This run uses the IHP SG13G2 PDK with a modified .lib file. The gates' delay, capacitance and power values were changed, so the results differ from those of the original IHP SG13G2. The other PDK files (.lef, .gds, wire RC) are unchanged.

### src/rtl/serial_add_ctrl.sv
// Bit-serial adder controller: one full_adder stepped LSB-first over WIDTH cycles, with valid/ready on both sides.
// Optional signed-overflow output out_ovf is built when SERIAL_ADD_OVF_EN is defined.

module full_adder (
   input  logic a,
   input  logic b,
   input  logic c_in,
   output logic sum,
   output logic c_out
);
   assign sum   = a ^ b ^ c_in;
   assign c_out = (a & b) | (a & c_in) | (b & c_in);
endmodule

module serial_add_ctrl #(
   parameter int WIDTH = 8
) (
   input  logic             clk,
   input  logic             rstn,
   input  logic             in_valid,
   output logic             in_ready,
   input  logic [WIDTH-1:0] in_a,
   input  logic [WIDTH-1:0] in_b,
   input  logic             in_cin,
   output logic             out_valid,
   input  logic             out_ready,
   output logic [WIDTH-1:0] out_sum,
   output logic             out_cout,
`ifdef SERIAL_ADD_OVF_EN
   output logic             out_ovf,
`endif
   output logic             busy
);
   localparam int CNT_W = $clog2(WIDTH);

   typedef enum logic [1:0] {IDLE, RUN, DONE} state_t;

   state_t             state_q, state_d;
   logic [WIDTH-1:0]   a_sr_q, a_sr_d;
   logic [WIDTH-1:0]   b_sr_q, b_sr_d;
   logic [WIDTH-1:0]   sum_sr_q, sum_sr_d;
   logic               carry_q, carry_d;
   logic [CNT_W-1:0]   cnt_q, cnt_d;
   logic               out_valid_q, out_valid_d;
   logic [WIDTH-1:0]   out_sum_q, out_sum_d;
   logic               out_cout_q, out_cout_d;
   logic               ovf_q, ovf_d;
   logic               fa_sum, fa_cout;

   full_adder u_fa (
      .a     (a_sr_q[0]),
      .b     (b_sr_q[0]),
      .c_in  (carry_q),
      .sum   (fa_sum),
      .c_out (fa_cout)
   );

   always_comb begin
      state_d     = state_q;
      a_sr_d      = a_sr_q;
      b_sr_d      = b_sr_q;
      sum_sr_d    = sum_sr_q;
      carry_d     = carry_q;
      cnt_d       = cnt_q;
      out_valid_d = out_valid_q;
      out_sum_d   = out_sum_q;
      out_cout_d  = out_cout_q;
      ovf_d       = ovf_q;
      unique case (state_q)
         IDLE: begin
            if (in_valid) begin
               a_sr_d   = in_a;
               b_sr_d   = in_b;
               carry_d  = in_cin;
               cnt_d    = '0;
               sum_sr_d = '0;
               state_d  = RUN;
            end
         end
         RUN: begin
            a_sr_d   = a_sr_q >> 1;
            b_sr_d   = b_sr_q >> 1;
            sum_sr_d = {fa_sum, sum_sr_q[WIDTH-1:1]};
            carry_d  = fa_cout;
            cnt_d    = cnt_q + CNT_W'(1);
            if (cnt_q == CNT_W'(WIDTH - 1)) begin
               state_d     = DONE;
               out_valid_d = 1'b1;
               out_sum_d   = {fa_sum, sum_sr_q[WIDTH-1:1]};
               out_cout_d  = fa_cout;
               // On the MSB step carry_q is exactly the carry into the MSB.
               ovf_d       = carry_q ^ fa_cout;
            end
         end
         DONE: begin
            if (out_ready) begin
               out_valid_d = 1'b0;
               state_d     = IDLE;
            end
         end
         default: state_d = IDLE;
      endcase
   end

   always_ff @(posedge clk or negedge rstn) begin
      if (!rstn) begin
         state_q     <= IDLE;
         a_sr_q      <= '0;
         b_sr_q      <= '0;
         sum_sr_q    <= '0;
         carry_q     <= 1'b0;
         cnt_q       <= '0;
         out_valid_q <= 1'b0;
         out_sum_q   <= '0;
         out_cout_q  <= 1'b0;
         ovf_q       <= 1'b0;
      end else begin
         state_q     <= state_d;
         a_sr_q      <= a_sr_d;
         b_sr_q      <= b_sr_d;
         sum_sr_q    <= sum_sr_d;
         carry_q     <= carry_d;
         cnt_q       <= cnt_d;
         out_valid_q <= out_valid_d;
         out_sum_q   <= out_sum_d;
         out_cout_q  <= out_cout_d;
         ovf_q       <= ovf_d;
      end
   end

   assign in_ready  = (state_q == IDLE);
   assign busy      = (state_q != IDLE);
   assign out_valid = out_valid_q;
   assign out_sum   = out_sum_q;
   assign out_cout  = out_cout_q;
`ifdef SERIAL_ADD_OVF_EN
   assign out_ovf   = ovf_q;
`else
   // Without the overflow port this flop has no load and is trimmed away.
   logic unused_ovf;
   assign unused_ovf = ovf_q;
`endif
endmodule

### config.mk
export PLATFORM = ihp-sg13g2
export DESIGN_NAME = serial_add_ctrl
export DESIGN_NICKNAME = d
export VERILOG_FILES = /design/src/rtl/serial_add_ctrl.sv
export SDC_FILE = /design/constraint.sdc
export NUM_CORES = 1
export LEC_CHECK = 0
export ABC_CLOCK_PERIOD_IN_PS = 2440
export BUFFER_PORTS_ARGS = -buffer_cell sg13g2_buf_2
export CORE_MARGIN = 22
export CORE_UTILIZATION = 59
export DETAILED_ROUTE_END_ITERATION = 10
export LIB_FILES = /design/modified/sg13g2_stdcell_typ_1p20V_25C.lib
export PLACE_DENSITY = 0.95
export SLEW_MARGIN = 10
export SYNTH_ARGS = -nofsm -noshare
export SYNTH_HDL_FRONTEND = slang
export SYNTH_SLANG_ARGS = --single-unit
### constraint.sdc
create_clock -name clk -period 2.44 [get_ports clk]
set_input_delay 0.122 -clock clk [delete_from_list [all_inputs] [get_ports clk]]
set_output_delay 0.122 -clock clk [all_outputs]
set_load 0.005 [all_outputs]
### ihp-sg13g2_excerpts/config.mk
# Excerpt of ihp-sg13g2/config.mk
# The design's config.mk overrides what is set with ?=.
export DONT_USE_CELLS += \
sg13g2_lgcp_1 \
sg13g2_sighold \
sg13g2_slgcp_1 \
sg13g2_dfrbp_2
export CORE_MARGIN ?= 17.5
export PLACE_DENSITY ?= 0.65
export MIN_ROUTING_LAYER    ?= Metal2
export MAX_ROUTING_LAYER    ?= Metal5
### ihp-sg13g2_excerpts/tech.lef
# Excerpt of ihp-sg13g2/lef/sg13g2_tech.lef
LAYER Metal1
  TYPE ROUTING ;
  DIRECTION HORIZONTAL ;
  PITCH 0.42 ;
  WIDTH 0.16 ;
END Metal1
LAYER Metal2
  TYPE ROUTING ;
  DIRECTION VERTICAL ;
  PITCH 0.48 ;
  WIDTH 0.20 ;
END Metal2
LAYER Metal3
  TYPE ROUTING ;
  DIRECTION HORIZONTAL ;
  PITCH 0.42 ;
  WIDTH 0.20 ;
END Metal3
LAYER Metal4
  TYPE ROUTING ;
  DIRECTION VERTICAL ;
  PITCH 0.48 ;
  WIDTH 0.20 ;
END Metal4
LAYER Metal5
  TYPE ROUTING ;
  DIRECTION HORIZONTAL ;
  PITCH 0.42 ;
  WIDTH 0.20 ;
END Metal5
# Excerpt of ihp-sg13g2/lef/sg13g2_stdcell.lef
SITE CoreSite
  CLASS CORE ;
  SIZE 0.48 BY 3.78 ;
END CoreSite
### ihp-sg13g2_excerpts/setRC.tcl
# Excerpt of ihp-sg13g2/setRC.tcl
# Resistance in kohm and capacitance in pF, per um of wire. Final timing uses extracted values instead.
set_layer_rc -layer Metal2 -resistance 2.53519E-03 -capacitance 1.69121E-04
set_layer_rc -layer Metal3 -resistance 1.54329E-03 -capacitance 1.82832E-04
set_layer_rc -layer Metal4 -resistance 6.31424E-04 -capacitance 1.66454E-04
set_layer_rc -layer Metal5 -resistance 6.84051E-04 -capacitance 8.57431E-05
set_wire_rc -signal -resistance 2.07259E-03 -capacitance 1.73072E-04
set_wire_rc -clock -resistance 2.48603E-03 -capacitance 1.44812E-04
### ihp-sg13g2_excerpts/modified/cells.lib
/* modified .lib: these are not the original PDK's values */
/* An excerpt, not the whole library; the values are the modified ones that the flow read. It holds,
   for a selection of cell families, the type with the most total area after synthesis of run 1.
   Some cells of the worst setup path after layout of run 1 are included. Some of that path's arcs
   have their delay table, with only the index points near the path's slews and loads. Where several
   tables fit an arc's edges, the slowest sets its delay; tables that set no delay on this path are
   left out. The other tables are samples, cut to their first index points. Other cells, attributes
   and tables are omitted. */
/* /design/modified/sg13g2_stdcell_typ_1p20V_25C.lib (modified) */
library (sg13g2_stdcell_typ_1p20V_25C) {
  delay_model : table_lookup;
  capacitive_load_unit (1,pf);
  leakage_power_unit : "1pW";
  time_unit : "1ns";
  voltage_unit : "1V";
  nom_voltage : 1.2;
  power_lut_template (POWER_7x7ds1) {
    variable_1 : input_transition_time;
    variable_2 : total_output_net_capacitance;
  }
  lu_table_template (TIMING_DELAY_7x7ds1) {
    variable_1 : input_net_transition;
    variable_2 : total_output_net_capacitance;
  }
  power_lut_template (passive_POWER_7x1ds1) {
    variable_1 : input_transition_time;
  }
  cell (sg13g2_a21oi_1) {
    area : 9.072;
    cell_leakage_power : 52.6594;
    pin (Y) {
      direction : "output";
      function : "!((A1*A2)+B1)";
      timing () {
        related_pin : "A1";
        timing_sense : negative_unate;
        timing_type : combinational;
        cell_rise (TIMING_DELAY_7x7ds1) {
          index_1 ("0.0186, 0.0966, 0.174");
          index_2 ("0.001, 0.0234, 0.039");
          values ( \
            "0.0530085, 0.201934, 0.303672", \
            "0.082092, 0.238613, 0.340829", \
            "0.0980124, 0.269451, 0.372968" \
          );
        }
      }
    }
    pin (A1) {
      direction : "input";
      capacitance : 0.00286322;
      rise_capacitance : 0.00283662;
      fall_capacitance : 0.00288982;
    }
    pin (A2) {
      direction : "input";
      capacitance : 0.00289702;
      rise_capacitance : 0.00294103;
      fall_capacitance : 0.002853;
    }
    pin (B1) {
      direction : "input";
      capacitance : 0.00273438;
      rise_capacitance : 0.00280136;
      fall_capacitance : 0.0026674;
    }
  }
  cell (sg13g2_and3_1) {
    area : 12.7008;
    cell_leakage_power : 130.529;
    pin (X) {
      direction : "output";
      function : "(A*B*C)";
      timing () {
        related_pin : "A";
        timing_sense : positive_unate;
        timing_type : combinational;
        cell_rise (TIMING_DELAY_7x7ds1) {
          index_1 ("0.0186, 0.0966");
          index_2 ("0.001, 0.0234");
          values ( \
            "0.0782133, 0.143992", \
            "0.105879, 0.172102" \
          );
        }
      }
    }
    pin (A) {
      direction : "input";
      capacitance : 0.00233286;
      rise_capacitance : 0.00232631;
      fall_capacitance : 0.0023394;
    }
    pin (B) {
      direction : "input";
      capacitance : 0.00231326;
      rise_capacitance : 0.00235201;
      fall_capacitance : 0.00227451;
    }
    pin (C) {
      direction : "input";
      capacitance : 0.00232068;
      rise_capacitance : 0.00237048;
      fall_capacitance : 0.00227088;
    }
  }
  cell (sg13g2_buf_1) {
    area : 7.2576;
    pin (X) {
      direction : "output";
      function : "A";
      timing () {
        related_pin : "A";
        timing_sense : positive_unate;
        timing_type : combinational;
        cell_rise (TIMING_DELAY_7x7ds1) {
          index_1 ("0.0186, 0.0966, 0.174, 0.3294, 0.6408");
          index_2 ("0.001, 0.0234, 0.039, 0.0648, 0.108");
          values ( \
            "0.0516889, 0.119928, 0.165247, 0.240052, 0.365008", \
            "0.0862933, 0.155197, 0.20059, 0.275278, 0.400425", \
            "0.10794, 0.17761, 0.222917, 0.29773, 0.42271", \
            "0.138224, 0.210812, 0.256033, 0.330509, 0.455342", \
            "0.178938, 0.258968, 0.303802, 0.378182, 0.502552" \
          );
        }
      }
    }
    pin (A) {
      direction : "input";
      capacitance : 0.00185598;
      rise_capacitance : 0.00188004;
      fall_capacitance : 0.00183192;
    }
  }
  cell (sg13g2_buf_8) {
    area : 23.5872;
    cell_leakage_power : 290.93;
    pin (X) {
      direction : "output";
      function : "A";
    }
    pin (A) {
      direction : "input";
      capacitance : 0.00702394;
      rise_capacitance : 0.00714126;
      fall_capacitance : 0.00690663;
    }
  }
  cell (sg13g2_dfrbpq_1) {
    area : 48.9888;
    cell_leakage_power : 418.623;
    pin (Q) {
      direction : "output";
      function : "IQ";
      timing () {
        related_pin : "CLK";
        timing_sense : non_unate;
        timing_type : rising_edge;
        cell_rise (TIMING_DELAY_7x7ds1) {
          index_1 ("0.0186, 0.0966");
          index_2 ("0.001, 0.0234, 0.039");
          values ( \
            "0.131302, 0.186107, 0.222492", \
            "0.162862, 0.21815, 0.254633" \
          );
        }
      }
    }
    pin (CLK) {
      direction : "input";
      capacitance : 0.00240962;
      rise_capacitance : 0.00258333;
      fall_capacitance : 0.00220696;
      internal_power () {
        rise_power (passive_POWER_7x1ds1) {
          index_1 ("0.0186, 0.0966, 0.174");
          values ( \
            "0.0100526, 0.00970106, 0.00972508" \
          );
        }
      }
    }
    pin (D) {
      direction : "input";
      capacitance : 0.00123507;
      rise_capacitance : 0.00122629;
      fall_capacitance : 0.00124386;
    }
    pin (RESET_B) {
      direction : "input";
      capacitance : 0.00442539;
      rise_capacitance : 0.00443403;
      fall_capacitance : 0.00441819;
    }
    ff (IQ,IQN) {
      clear : "RESET_B'";
      clocked_on : "CLK";
      next_state : "D";
    }
  }
  cell (sg13g2_inv_1) {
    area : 5.4432;
    cell_leakage_power : 47.2524;
    pin (Y) {
      direction : "output";
      function : "!(A)";
      timing () {
        related_pin : "A";
        timing_sense : negative_unate;
        timing_type : combinational;
        cell_rise (TIMING_DELAY_7x7ds1) {
          index_1 ("0.0186, 0.0966, 0.174");
          index_2 ("0.001, 0.0234");
          values ( \
            "0.0228268, 0.0942356", \
            "0.0442151, 0.141391", \
            "0.0548998, 0.178743" \
          );
        }
      }
    }
    pin (A) {
      direction : "input";
      capacitance : 0.00226529;
      rise_capacitance : 0.00230617;
      fall_capacitance : 0.00222441;
    }
  }
  cell (sg13g2_mux2_1) {
    area : 18.144;
    cell_leakage_power : 140.413;
    pin (X) {
      direction : "output";
      function : "(!S*A0)+(S*A1)";
      timing () {
        related_pin : "S";
        timing_sense : negative_unate;
        timing_type : combinational;
        when : "(A0 * !A1)";
        cell_fall (TIMING_DELAY_7x7ds1) {
          index_1 ("0.0966, 0.174, 0.3294, 0.6408");
          index_2 ("0.001, 0.0234, 0.039");
          values ( \
            "0.161672, 0.223717, 0.257791", \
            "0.18167, 0.243604, 0.277818", \
            "0.210355, 0.272377, 0.306497", \
            "0.252312, 0.314357, 0.348566" \
          );
        }
      }
      internal_power () {
        related_pin : "S";
        rise_power (POWER_7x7ds1) {
          index_1 ("0.0186, 0.0966");
          index_2 ("0.001, 0.0234, 0.039");
          values ( \
            "0.00989368, 0.0103085, 0.0103385", \
            "0.00979412, 0.0101879, 0.0102516" \
          );
        }
      }
    }
    pin (A0) {
      direction : "input";
      capacitance : 0.00230786;
      rise_capacitance : 0.0023431;
      fall_capacitance : 0.00227261;
    }
    pin (A1) {
      direction : "input";
      capacitance : 0.00239423;
      rise_capacitance : 0.00242933;
      fall_capacitance : 0.00235913;
    }
    pin (S) {
      direction : "input";
      capacitance : 0.00419176;
      rise_capacitance : 0.00423017;
      fall_capacitance : 0.00415334;
    }
  }
  cell (sg13g2_nand2_1) {
    area : 7.2576;
    cell_leakage_power : 56.8719;
    pin (Y) {
      direction : "output";
      function : "!(A*B)";
      timing () {
        related_pin : "A";
        timing_sense : negative_unate;
        timing_type : combinational;
        cell_rise (TIMING_DELAY_7x7ds1) {
          index_1 ("0.0186, 0.0966, 0.174");
          index_2 ("0.001, 0.0234, 0.039");
          values ( \
            "0.0197647, 0.0755685, 0.113184", \
            "0.0380239, 0.112676, 0.151633", \
            "0.047136, 0.142078, 0.185688" \
          );
        }
      }
    }
    pin (A) {
      direction : "input";
      capacitance : 0.00222217;
      rise_capacitance : 0.00225428;
      fall_capacitance : 0.00219005;
    }
    pin (B) {
      direction : "input";
      capacitance : 0.00229315;
      rise_capacitance : 0.00238394;
      fall_capacitance : 0.00220235;
    }
  }
  cell (sg13g2_nor2_1) {
    area : 7.2576;
    pin (Y) {
      direction : "output";
      function : "!(A+B)";
      timing () {
        related_pin : "B";
        timing_sense : negative_unate;
        timing_type : combinational;
        cell_rise (TIMING_DELAY_7x7ds1) {
          index_1 ("0.0186, 0.0966");
          index_2 ("0.0234, 0.039");
          values ( \
            "0.199782, 0.306993", \
            "0.241794, 0.349123" \
          );
        }
      }
    }
    pin (A) {
      direction : "input";
      capacitance : 0.00237173;
      rise_capacitance : 0.0023495;
      fall_capacitance : 0.00239396;
    }
    pin (B) {
      direction : "input";
      capacitance : 0.00227687;
      rise_capacitance : 0.00233436;
      fall_capacitance : 0.00221937;
    }
  }
  cell (sg13g2_nor2_2) {
    area : 10.8864;
    pin (Y) {
      direction : "output";
      function : "!(A+B)";
      timing () {
        related_pin : "A";
        timing_sense : negative_unate;
        timing_type : combinational;
        cell_fall (TIMING_DELAY_7x7ds1) {
          index_1 ("0.0966, 0.174");
          index_2 ("0.001, 0.0234, 0.039, 0.0648");
          values ( \
            "0.058179, 0.10944, 0.135291, 0.173296", \
            "0.0750758, 0.142548, 0.175029, 0.220113" \
          );
        }
      }
    }
    pin (A) {
      direction : "input";
      capacitance : 0.00452659;
      rise_capacitance : 0.00449093;
      fall_capacitance : 0.00456225;
    }
    pin (B) {
      direction : "input";
      capacitance : 0.00437137;
      rise_capacitance : 0.00448587;
      fall_capacitance : 0.00425686;
    }
  }
  cell (sg13g2_nor2b_1) {
    area : 9.072;
    cell_leakage_power : 117.232;
    pin (Y) {
      direction : "output";
      function : "!(A+!B_N)";
    }
    pin (A) {
      direction : "input";
      capacitance : 0.00228031;
      rise_capacitance : 0.00233796;
      fall_capacitance : 0.00222267;
    }
    pin (B_N) {
      direction : "input";
      capacitance : 0.00176743;
      rise_capacitance : 0.00179098;
      fall_capacitance : 0.00174388;
    }
  }
  cell (sg13g2_o21ai_1) {
    area : 9.072;
    cell_leakage_power : 116.509;
    pin (Y) {
      direction : "output";
      function : "!((A1+A2)*B1)";
      timing () {
        related_pin : "A1";
        timing_sense : negative_unate;
        timing_type : combinational;
        cell_rise (TIMING_DELAY_7x7ds1) {
          index_1 ("0.0186, 0.0966, 0.174");
          index_2 ("0.001, 0.0234, 0.039");
          values ( \
            "0.0581521, 0.194555, 0.287956", \
            "0.082953, 0.222748, 0.316395", \
            "0.0990791, 0.246876, 0.340865" \
          );
        }
      }
      internal_power () {
        related_pin : "B1";
        rise_power (POWER_7x7ds1) {
          index_1 ("0.0186, 0.0966, 0.174");
          index_2 ("0.001, 0.0234");
          values ( \
            "0.00205411, 0.00267701", \
            "0.00186809, 0.00239073", \
            "0.00204793, 0.00221528" \
          );
        }
      }
    }
    pin (A1) {
      direction : "input";
      capacitance : 0.00337155;
      rise_capacitance : 0.00346418;
      fall_capacitance : 0.00327892;
    }
    pin (A2) {
      direction : "input";
      capacitance : 0.0033406;
      rise_capacitance : 0.00352754;
      fall_capacitance : 0.00315366;
    }
    pin (B1) {
      direction : "input";
      capacitance : 0.00320963;
      rise_capacitance : 0.00329962;
      fall_capacitance : 0.00311964;
    }
  }
  cell (sg13g2_or2_1) {
    area : 9.072;
    cell_leakage_power : 48.2559;
    pin (X) {
      direction : "output";
      function : "(A+B)";
      timing () {
        related_pin : "A";
        timing_sense : positive_unate;
        timing_type : combinational;
        cell_rise (TIMING_DELAY_7x7ds1) {
          index_1 ("0.0186, 0.0966, 0.174");
          index_2 ("0.001, 0.0234, 0.039");
          values ( \
            "0.040584, 0.0880855, 0.119357", \
            "0.0673419, 0.11522, 0.14653", \
            "0.0845978, 0.133102, 0.164382" \
          );
        }
      }
    }
    pin (A) {
      direction : "input";
      capacitance : 0.00180219;
      rise_capacitance : 0.00179529;
      fall_capacitance : 0.00180908;
    }
    pin (B) {
      direction : "input";
      capacitance : 0.0016769;
      rise_capacitance : 0.00171474;
      fall_capacitance : 0.00163905;
    }
  }
  cell (sg13g2_xnor2_1) {
    area : 14.5152;
    cell_leakage_power : 85.6975;
    pin (Y) {
      direction : "output";
      function : "!(A^B)";
      timing () {
        related_pin : "A";
        timing_sense : non_unate;
        timing_type : combinational;
        cell_rise (TIMING_DELAY_7x7ds1) {
          index_1 ("0.0186, 0.0966");
          index_2 ("0.001, 0.0234, 0.039");
          values ( \
            "0.041341, 0.141675, 0.210024", \
            "0.0622727, 0.166123, 0.234748" \
          );
        }
      }
    }
    pin (A) {
      direction : "input";
      capacitance : 0.00494718;
      rise_capacitance : 0.00497638;
      fall_capacitance : 0.00491797;
    }
    pin (B) {
      direction : "input";
      capacitance : 0.00447771;
      rise_capacitance : 0.00449646;
      fall_capacitance : 0.00445897;
    }
  }
}
(results with the modified .lib)
; ---- Cells and area after synthesis of run 1, for the excerpt's cell types
[synth_cell_usage]
columns = lib_cell, count, area_um2
row1 = dfrbpq_1, 39, 1910.6
row2 = mux2_1, 38, 689.5
row3 = o21ai_1, 16, 145.2
row4 = buf_8, 3, 70.8
row5 = nand2_1, 8, 58.1
row6 = inv_1, 10, 54.4
row7 = a21oi_1, 4, 36.3
row8 = xnor2_1, 2, 29.0
row9 = nor2b_1, 3, 27.2
row10 = or2_1, 3, 27.2
row11 = nor2_1, 3, 21.8
row12 = and3_1, 1, 12.7
row13 = nor2_2, 1, 10.9
row14 = buf_1, 1, 7.3
row15 = other types (10), 15, 177.8
row16 = total, 147, 3278.6

; ---- Worst setup path after layout of run 1, arc by arc
; With extracted wires. A load is pins plus wire; the timer also models wire resistance, so a delay can differ from the table's value at that load.
[layout_launch]
path_type = register to register
launch_clk_at_ns = 0.2157
[layout_path_arcs]
columns = lib_cell, arc, edge_in_out, wire_delay_in_ns, in_slew_ns, load_pF, arc_delay_ns
row1 = dfrbpq_1, CLK -> Q, rise -> rise, 0.0000, 0.0390, 0.0112, 0.1645
row2 = buf_1, A -> X, rise -> rise, 0.0001, 0.0460, 0.0261, 0.1400
row3 = nor2_2, A -> Y, rise -> fall, 0.0002, 0.1168, 0.0245, 0.1199
row4 = nor2_1, B -> Y, fall -> rise, 0.0002, 0.0787, 0.0272, 0.2580
row5 = buf_1, A -> X, rise -> rise, 0.0001, 0.2801, 0.0483, 0.2718
row6 = mux2_1, S -> X, rise -> fall, 0.0008, 0.2103, 0.0050, 0.1994
[layout_path_end]
arrival_time_ns = 1.3707
required_ns = 2.5599
path_slack_ns = 1.1892

(results with the modified .lib)
==> metrics.csv, run 1 <==
metric;value;unit
status;complete, no violations;
die_h;119;um
yosys_most_used_dff;dfrbpq_1;
syn_area;3280;sq um
cts_max_level;3;
wl_per_cell;27.3;um
first_global_vias;1322;
rsz0062_at_grt;no;
regToRegSetupSlack;1190;ps
cts_hold_buf;0;
drtIter0Drc;120;
cp_max_fo;8;
post-route-util;0.690;
vias;1244;
hold_end;a_sr_q[7]$_DFFE_PN0P_;
route.metal4.wl;177;um
first_pass_iters;7;
synth_cell_types;24;
place_area;3550;sq um
worstPathRequired;2560;ps
track_usage;0.0562;
critical-path-max-stage-delay;270;ps
powerDensity;587;nW/um^2
reg2reg_from;state_q[0]$_DFFE_PN0P_;
slew_headroom;0.888;
dp_cells;186;
tightest_slew;280;ps
port_buffers;32;
cp_slowest_cell;buf_1;
fmax;0.800;GHz
viasPerCell;6.35;
crit_top_cell;buf_1;
ys_seq_elements;39;
root_buffer;buf_4;
maxCapViolations;0;
cts_inserted_buffers;9;
dieArea;14100;sq um
grt_start_max_net_pins;9;
clkSlewWorstSetupHoldPaths;40;ps
syn_nets;168;
startpoint_type;flip-flop;
ys.warnings.count;1;
tapCellCount;0;
critPathKind;flip-flop to flip-flop;
hp-class;primary input to flip-flop;
overflow;0;
routed_wl;5.35;mm
grt.busiest_layer;Metal2;
wl_metal3;2.15;mm
p_leak;73.4;nW
grt_pass1_wl;8.55;mm
finalMaxSlewViolations;0;
cts.sinks;39;
totalPowerFinal;2.16;mW
wl_metal2;3.03;mm
worst-r2r-cell-count;5;
grtUsagemetal4;0;
cts_buffer_depth;2;
holdCritStartpoint;in_a[7];
area_growth;12.4;%
hold-worst-slack;63.7;ps
row_count;19;
ant_nets;0;
boundaryPins;33;
synth_top_cell_by_area;dfrbpq_1;
endpoint_kind;flip-flop;
cts_setup_buffers;0;
fin_area;3690;sq um
syn_inst;147;
hold_viol_final;0;
drc;0;
final_cell_count_no_fill;196;
syn_area_per_cell;22.3;sq um
ys_seq_area_frac;0.583;
whs_path_depth;3;
final.setup_skew;3.19;ps
post-place-ws;1220;ps
period_needed;1250;ps
antenna_found_initial;0;
coreArea;5340;sq um
crit_family;buffers and inverters;
routabilityCongestion;0.490;
n_antenna_cell;0;
grt.metal2_usage;0.159;
final_layout_size_suffix_gt1_frac;0.224;
insertion_delay;220;ps
fin_setup_tns;0;ps
die_x;119;um
nets;218;
ir_worst_vdd;3.71;mV
crit_chain;buf_1, nor2_2, nor2_1, buf_1, mux2_1;
start_util;0.614;
finalSetupViolCount;0;
cts_tree;built;
drv_fanout;0;
cts_resized;0;
grt_util_metal3;0.0767;
synth_top_area_share;0.583;
hpwl;4.16;mm
synth_area_leaders;dfrbpq_1 58%, mux2_1 21%, o21ai_1 4.4%;
cp.buffers_inverters;2;
reg2reg_to;a_sr_q[3]$_DFFE_PN0P_;
arrival;1370;ps
fin_ws;1190;ps
period_share;0.513;
-- worst max-delay path by stage --
stage	startpoint	to	slack (ps)	depth (start not counted)
3_3_place_gp	state_q[0]$_DFFE_PN0P_	a_sr_q[2]$_DFFE_PN0P_	1290	5
5_1_grt	state_q[0]$_DFFE_PN0P_	a_sr_q[6]$_DFFE_PN0P_	1090	5
6_report	state_q[0]$_DFFE_PN0P_	a_sr_q[3]$_DFFE_PN0P_	1190	5
4_1_cts	state_q[0]$_DFFE_PN0P_	a_sr_q[1]$_DFFE_PN0P_	1210	5
2_1_floorplan	state_q[0]$_DFFE_PN0P_	out_sum[7]$_DFFE_PN0P_	1600	6
3_5_place_dp	state_q[0]$_DFFE_PN0P_	a_sr_q[3]$_DFFE_PN0P_	1220	5
-- kinds of logic (layout without fill, tap and decap cells) --
kind of cell    count (synthesis)  count (layout)  share of synthesized area
buf+inv                        17              66                     0.0537
compound gates                 23              23                     0.0664
xor+xnor                        2               2                    0.00885
flops                          39              39                      0.583
simple gates                   28              28                     0.0780
mux                            38              38                      0.210
-- per-layer routing --
layer / part of all wire / vias to the layer above
Metal3: 0.40 / 42
Metal5: 0.00019 / -
Metal2: 0.57 / 562
Metal1: - / 638
Metal4: 0.033 / 2
-- cell usage after synthesis (2+ instances only) --
cell type,count
a21o_1,2
buf_8,3
nand2_1,8
o21ai_1,16
or2_1,3
a21oi_1,4
nand3_1,2
inv_1,10
mux2_1,38
nor3_1,2
nor2b_1,3
dfrbpq_1,39
nor2_1,3
xnor2_1,2
buf_4,3
-- power by group --
part / switching (mW) / total [mW] / internal [mW]
Sequential: 0.102 / 1.25 / 1.15
Clock: 0.121 / 0.243 / 0.122
Combinational: 0.256 / 0.670 / 0.414
-- final cells by class --
cell class,instances,area [sq um]
Clock buffer,9,131
Clock inverter,1,5.44
Timing Repair Buffer,46,392
Inverter,10,54.4
Fill cell,235,1660
Multi-Input combinational cell,91,1190
Sequential cell,39,1910
-- worst reg2reg max path, stage by stage (launching register included) --
cell and delay (ps):
dfrbpq_1 160, buf_1 140, nor2_2 120, nor2_1 260, buf_1 270, mux2_1 200
-- cells in the final DEF, fill, tap and decap left out --
master,Yosys,final
buf_2,0,32
xnor2_1,2,2
o21ai_1,16,16
nand2b_2,1,1
nand4_1,1,1
nor3_1,2,2
nor2_2,1,1
mux2_1,38,38
dfrbpq_1,39,39
buf_4,3,9
a21oi_1,4,4
and3_1,1,1
nor3_2,1,1
and2_1,1,1
inv_1,10,11
nor4_1,1,1
buf_1,1,14
nand2_1,8,8
nor2b_1,3,3
nor2_1,3,3
or2_1,3,3
a22oi_1,1,1
nand3_1,2,2
a21o_1,2,2
-- state kept, by name, summed over array words and instances (netlist names) --
register   flops
a_sr_q         8
b_sr_q         8
sum_sr_q       7
out_valid      1
state_q        2
carry_q        1
out_sum        8
out_cout       1
cnt_q          3
Power figures use the tool's default switching activity.
==> inputs of run 2 (changes only) <==
ABC_CLOCK_PERIOD_IN_PS = 1300   (was 2440)
CORE_UTILIZATION = 55   (was 59)
PLACE_DENSITY = 0.91   (was 0.95)
clock period = 1.3 ns   (was 2.44 ns; I/O delays follow)
(results with the modified .lib)
==> run 2 against run 1 <==
Effect of this change: clock skew decreased by 1.2 ps; sequential share of layout area decreased by 0.38 points; flip-flop and latch count unchanged; final cell count increased by 1.0%; combinational power increased by 91%; non-clock buffer count increased by 2; setup slack got worse by 940 ps; largest power group unchanged.
==> metrics.csv, run 2 (synthesized netlist as in run 1, its figures left out) <==
metric;value;unit
drv_fanout;0;
regToRegSetupSlack;250;ps
vias;1227;
cts_buffer_depth;2;
die_h;121;um
dieArea;14700;sq um
powerDensity;1100;nW/um^2
port_buffers;32;
overflow;0;
track_usage;0.0543;
holdCritStartpoint;in_valid;
p_leak;87.3;nW
whs_path_depth;3;
reg2reg_to;a_sr_q[2]$_DFFE_PN0P_;
viasPerCell;6.20;
nets;220;
layout_common_cells;39 x dfrbpq_1, 38 x mux2_1, 34 x buf_2;
ant_nets;0;
row_count;20;
grt_pass1_wl;8.36;mm
cts.sinks;39;
period_needed;1050;ps
drc;0;
n_antenna_cell;0;
wl_per_cell;27.1;um
maxCapViolations;0;
reg2reg_from;state_q[0]$_DFFE_PN0P_;
fin_setup_tns;0;ps
final_layout_size_suffix_gt1_frac;0.232;
status;complete, no violations;
drtIter0Drc;27;
hp-class;primary input to flip-flop;
slew_headroom;0.877;
hold_end;a_sr_q[7]$_DFFE_PN0P_;
critPathKind;flip-flop to flip-flop;
final_common_cell;dfrbpq_1;
hpwl;4.20;mm
first_global_vias;1288;
finalMaxSlewViolations;0;
cp_max_fo;8;
arrival;1170;ps
antenna_found_initial;0;
routabilityCongestion;0.496;
period_share;0.807;
tightest_slew;308;ps
cts_resized;0;
insertion_delay;220;ps
finalSetupViolCount;0;
clkSlewWorstSetupHoldPaths;40;ps
startpoint_type;flip-flop;
rsz0062_at_grt;no;
post-route-util;0.639;
final.setup_skew;2.03;ps
ir_worst_vdd;7.24;mV
cts_tree;built;
tapCellCount;0;
routed_wl;5.37;mm
hold_viol_final;0;
coreArea;5810;sq um
area_growth;13.2;%
endpoint_kind;flip-flop;
die_x;121;um
cts_max_level;3;
fmax;0.953;GHz
worstPathRequired;1420;ps
start_util;0.565;
root_buffer;buf_4;
first_pass_iters;4;
cts_inserted_buffers;9;
grt_start_max_net_pins;9;
worst-r2r-cell-count;4;
boundaryPins;33;
totalPowerFinal;4.08;mW
run 2: changes by cell type in the layout (fill, tap and decap cells not counted):
| cell | change |
|---|---|
| buf_2 | +2 |
| buf_1 | -1 |
| dlygate4sd3_1 | +1 |
run 2: layout make-up:
type | count | area [sq um]
Clock buffer | 9 | 131
Sequential cell | 39 | 1910
Fill cell | 259 | 2090
Clock inverter | 1 | 5.44
Inverter | 10 | 54.4
Multi-Input combinational cell | 91 | 1190
Timing Repair Buffer | 48 | 419
run 2: timing repair:
item	in CTS	in global routing
hold buffers	1	0
endpoints found under the setup margin	0	0
setup buffers	0	0
endpoints found under the hold margin	1	0
run 2: power by group:
part           switching [mW]  internal (mW)
logic                   0.494          0.787
clock network           0.219          0.230
registers               0.196           2.16
run 2: worst max-delay path by stage:
stage	start	end	slack, ps	cells after the start
after detailed placement	state_q[0]$_DFFE_PN0P_	a_sr_q[6]$_DFFE_PN0P_	250	4
after floorplan	state_q[0]$_DFFE_PN0P_	out_sum[7]$_DFFE_PN0P_	460	6
after CTS	state_q[0]$_DFFE_PN0P_	a_sr_q[2]$_DFFE_PN0P_	250	4
after global routing	state_q[0]$_DFFE_PN0P_	a_sr_q[6]$_DFFE_PN0P_	140	4
after global placement	state_q[1]$_DFFE_PN0P_	out_sum[2]$_DFFE_PN0P_	340	4
final	state_q[0]$_DFFE_PN0P_	a_sr_q[2]$_DFFE_PN0P_	250	4
run 2: critical path, cell delays in order, from the launching register on:
cell and delay (ps):
dfrbpq_1 190, nor2_2 100, nor2_1 270, buf_2 220
mux2_1 170
run 2: stage by stage:
stage               instances  instance area (sq um)  hold WS (ps)  setup WS, ps
finish                    198                   3710          36.6           251
global placement          187                   3560           225           336
global route              198                   3710          24.5           144
detailed placement        187                   3560           238           255
CTS                       198                   3710          28.7           251
floorplan                 147                   3280           146           460
run 2: metal layers:
| layer | wire (um) | share of wire | up-vias | GRT usage |
|---|---|---|---|---|
| Metal1 | - | - | 647 | - |
| Metal4 | 189 | 0.035 | 0 | 0 |
| Metal2 | 3200 | 0.60 | 539 | 0.160 |
| Metal3 | 1980 | 0.37 | 41 | 0.0695 |
| Metal5 | 0 | 0 | - | 0 |
==> inputs of run 3 (changes only) <==
ABC_CLOCK_PERIOD_IN_PS = 1100   (was 1300)
clock period = 1.1 ns   (was 1.3 ns; I/O delays follow)
(results with the modified .lib)
==> run 3 against run 2 <==
Effect of this change: non-clock buffer count rose by 3; core utilization is 0.37 points higher; fmax grew 7.3%; total power rose by 20%; sequential share of layout area fell by 0.30 points; largest power group unchanged.
==> metrics.csv, run 3 (synthesized netlist as in run 1, its figures left out) <==
metric;value;unit
drtIter0Drc;76;
swShare;0.232;
finalMaxSlewViolations;0;
grt_pass1_wl;9.27;mm
cts_max_level;3;
cts_setup_buffers;0;
tapCellCount;0;
startpoint_type;flip-flop;
period_share;0.889;
fin_area;3730;sq um
status;complete, no violations;
die_x;121;um
track_usage;0.0597;
overflow;0;
hp-class;primary input to flip-flop;
maxCapViolations;0;
coreArea;5810;sq um
clkSlewWorstSetupHoldPaths;40;ps
dieArea;14700;sq um
fmax;1.02;GHz
hpwl;4.58;mm
drv_fanout;0;
crit_chain;nand2b_2, nor3_2, buf_1, mux2_1;
hold_viol_final;0;
slew_headroom;0.881;
layout_common_cells;39 x dfrbpq_1, 38 x mux2_1, 34 x buf_2;
tightest_slew;298;ps
final.setup_skew;4.92;ps
worstPathRequired;1220;ps
nets;223;
antenna_found_initial;0;
comb_power_share;0.316;
final_common_cell;dfrbpq_1;
vias;1305;
place_area;3580;sq um
row_count;20;
first_global_vias;1383;
n_antenna_cell;0;
ir_worst_vdd;5.19;mV
die_h;121;um
finalSetupViolCount;0;
seq_power_share;0.574;
intPower;3.75;mW
cp_max_fo;8;
clockPowerShare;0.111;
cts.sinks;39;
routed_wl;5.83;mm
dp_cells;190;
first_pass_iters;4;
cp_slowest_cell;buf_1;
cp.buffers_inverters;1;
final_layout_size_suffix_gt1_frac;0.229;
p_sw;1.13;mW
port_buffers;32;
drc;0;
start_util;0.565;
endpoint_kind;flip-flop;
powerDensity;1310;nW/um^2
arrival;1100;ps
area_growth;13.9;%
p_leak;86.0;nW
crit_family;simple AND/OR/NAND/NOR gates;
routabilityCongestion;0.498;
period_needed;978;ps
boundaryPins;33;
final_cell_count_no_fill;201;
cts_tree;built;
wl_per_cell;29.0;um
hold-worst-slack;15.3;ps
grt_start_max_net_pins;9;
critPathKind;flip-flop to flip-flop;
fin_setup_tns;0;ps
root_buffer;buf_4;
cts_buffer_depth;2;
cts_inserted_buffers;9;
rsz0062_at_grt;no;
viasPerCell;6.49;
insertion_delay;220;ps
ant_nets;0;
critical-path-max-stage-delay;210;ps
## run 3: cell count changes in the layout (fill, tap and decap cells not counted)
| cell | delta |
|---|---|
| buf_1 | +3 |
## run 3: per-layer routing
metal	routed length (um)	global-route usage
Metal4	196	0
Metal2	3420	0.175
Metal3	2210	0.0770
Metal5	0	0
## run 3: cell type report
| class | count | area [sq um] |
|---|---|---|
| clock buffer | 9 | 131 |
| clock inverter | 1 | 5.44 |
| fill | 265 | 2070 |
| inverter | 10 | 54.4 |
| multi-input combinational | 91 | 1190 |
| sequential | 39 | 1910 |
| timing repair buffer | 51 | 441 |
## run 3: final timing paths
kind,to,slack (ps),depth (start not counted),from
worst max-delay path,out_sum[1]$_DFFE_PN0P_,120,4,state_q[1]$_DFFE_PN0P_
worst min-delay path,a_sr_q[7]$_DFFE_PN0P_,20,3,in_valid
worst max register to register,out_sum[1]$_DFFE_PN0P_,120,4,state_q[1]$_DFFE_PN0P_
worst min register to register,sum_sr_q[4]$_DFFE_PN0P_,250,2,sum_sr_q[5]$_DFFE_PN0P_
max in group asynchronous,a_sr_q[3]$_DFFE_PN0P_,700,3,rstn
min in group asynchronous,out_sum[6]$_DFFE_PN0P_,60,1,rstn
## run 3: through the flow
stage | power [mW] | util | worst slack, ps
after floorplan | 3.94 | - | 260
after global placement | 4.21 | 0.617 | 200
after detailed placement | 4.34 | 0.617 | 136
after CTS | 4.90 | 0.643 | 95.0
after global routing | 5.14 | 0.643 | 77.3
final | 4.89 | 0.643 | 122
## run 3: repair_timing
item,4_1_cts,5_1_grt
setup endpoints to repair,0,1
resized for setup,0,1
hold endpoints to repair,1,0
hold buffers,1,0
## run 3: power by group through the flow
| stage | clock network, mW | registers [mW] | logic [mW] |
|---|---|---|---|
| global placement | 0 | 2.78 | 1.43 |
| CTS | 0.552 | 2.81 | 1.55 |
| global route | 0.607 | 2.85 | 1.68 |
| detailed placement | 0 | 2.82 | 1.52 |
| floorplan | 0 | 2.72 | 1.21 |
| finish | 0.541 | 2.80 | 1.54 |
## run 3: worst min-delay path: cells and delay by family
kind / cells / cell delay [ps]
compound gates: 1 / 30
simple gates: 1 / 40
buf+inv: 1 / 80
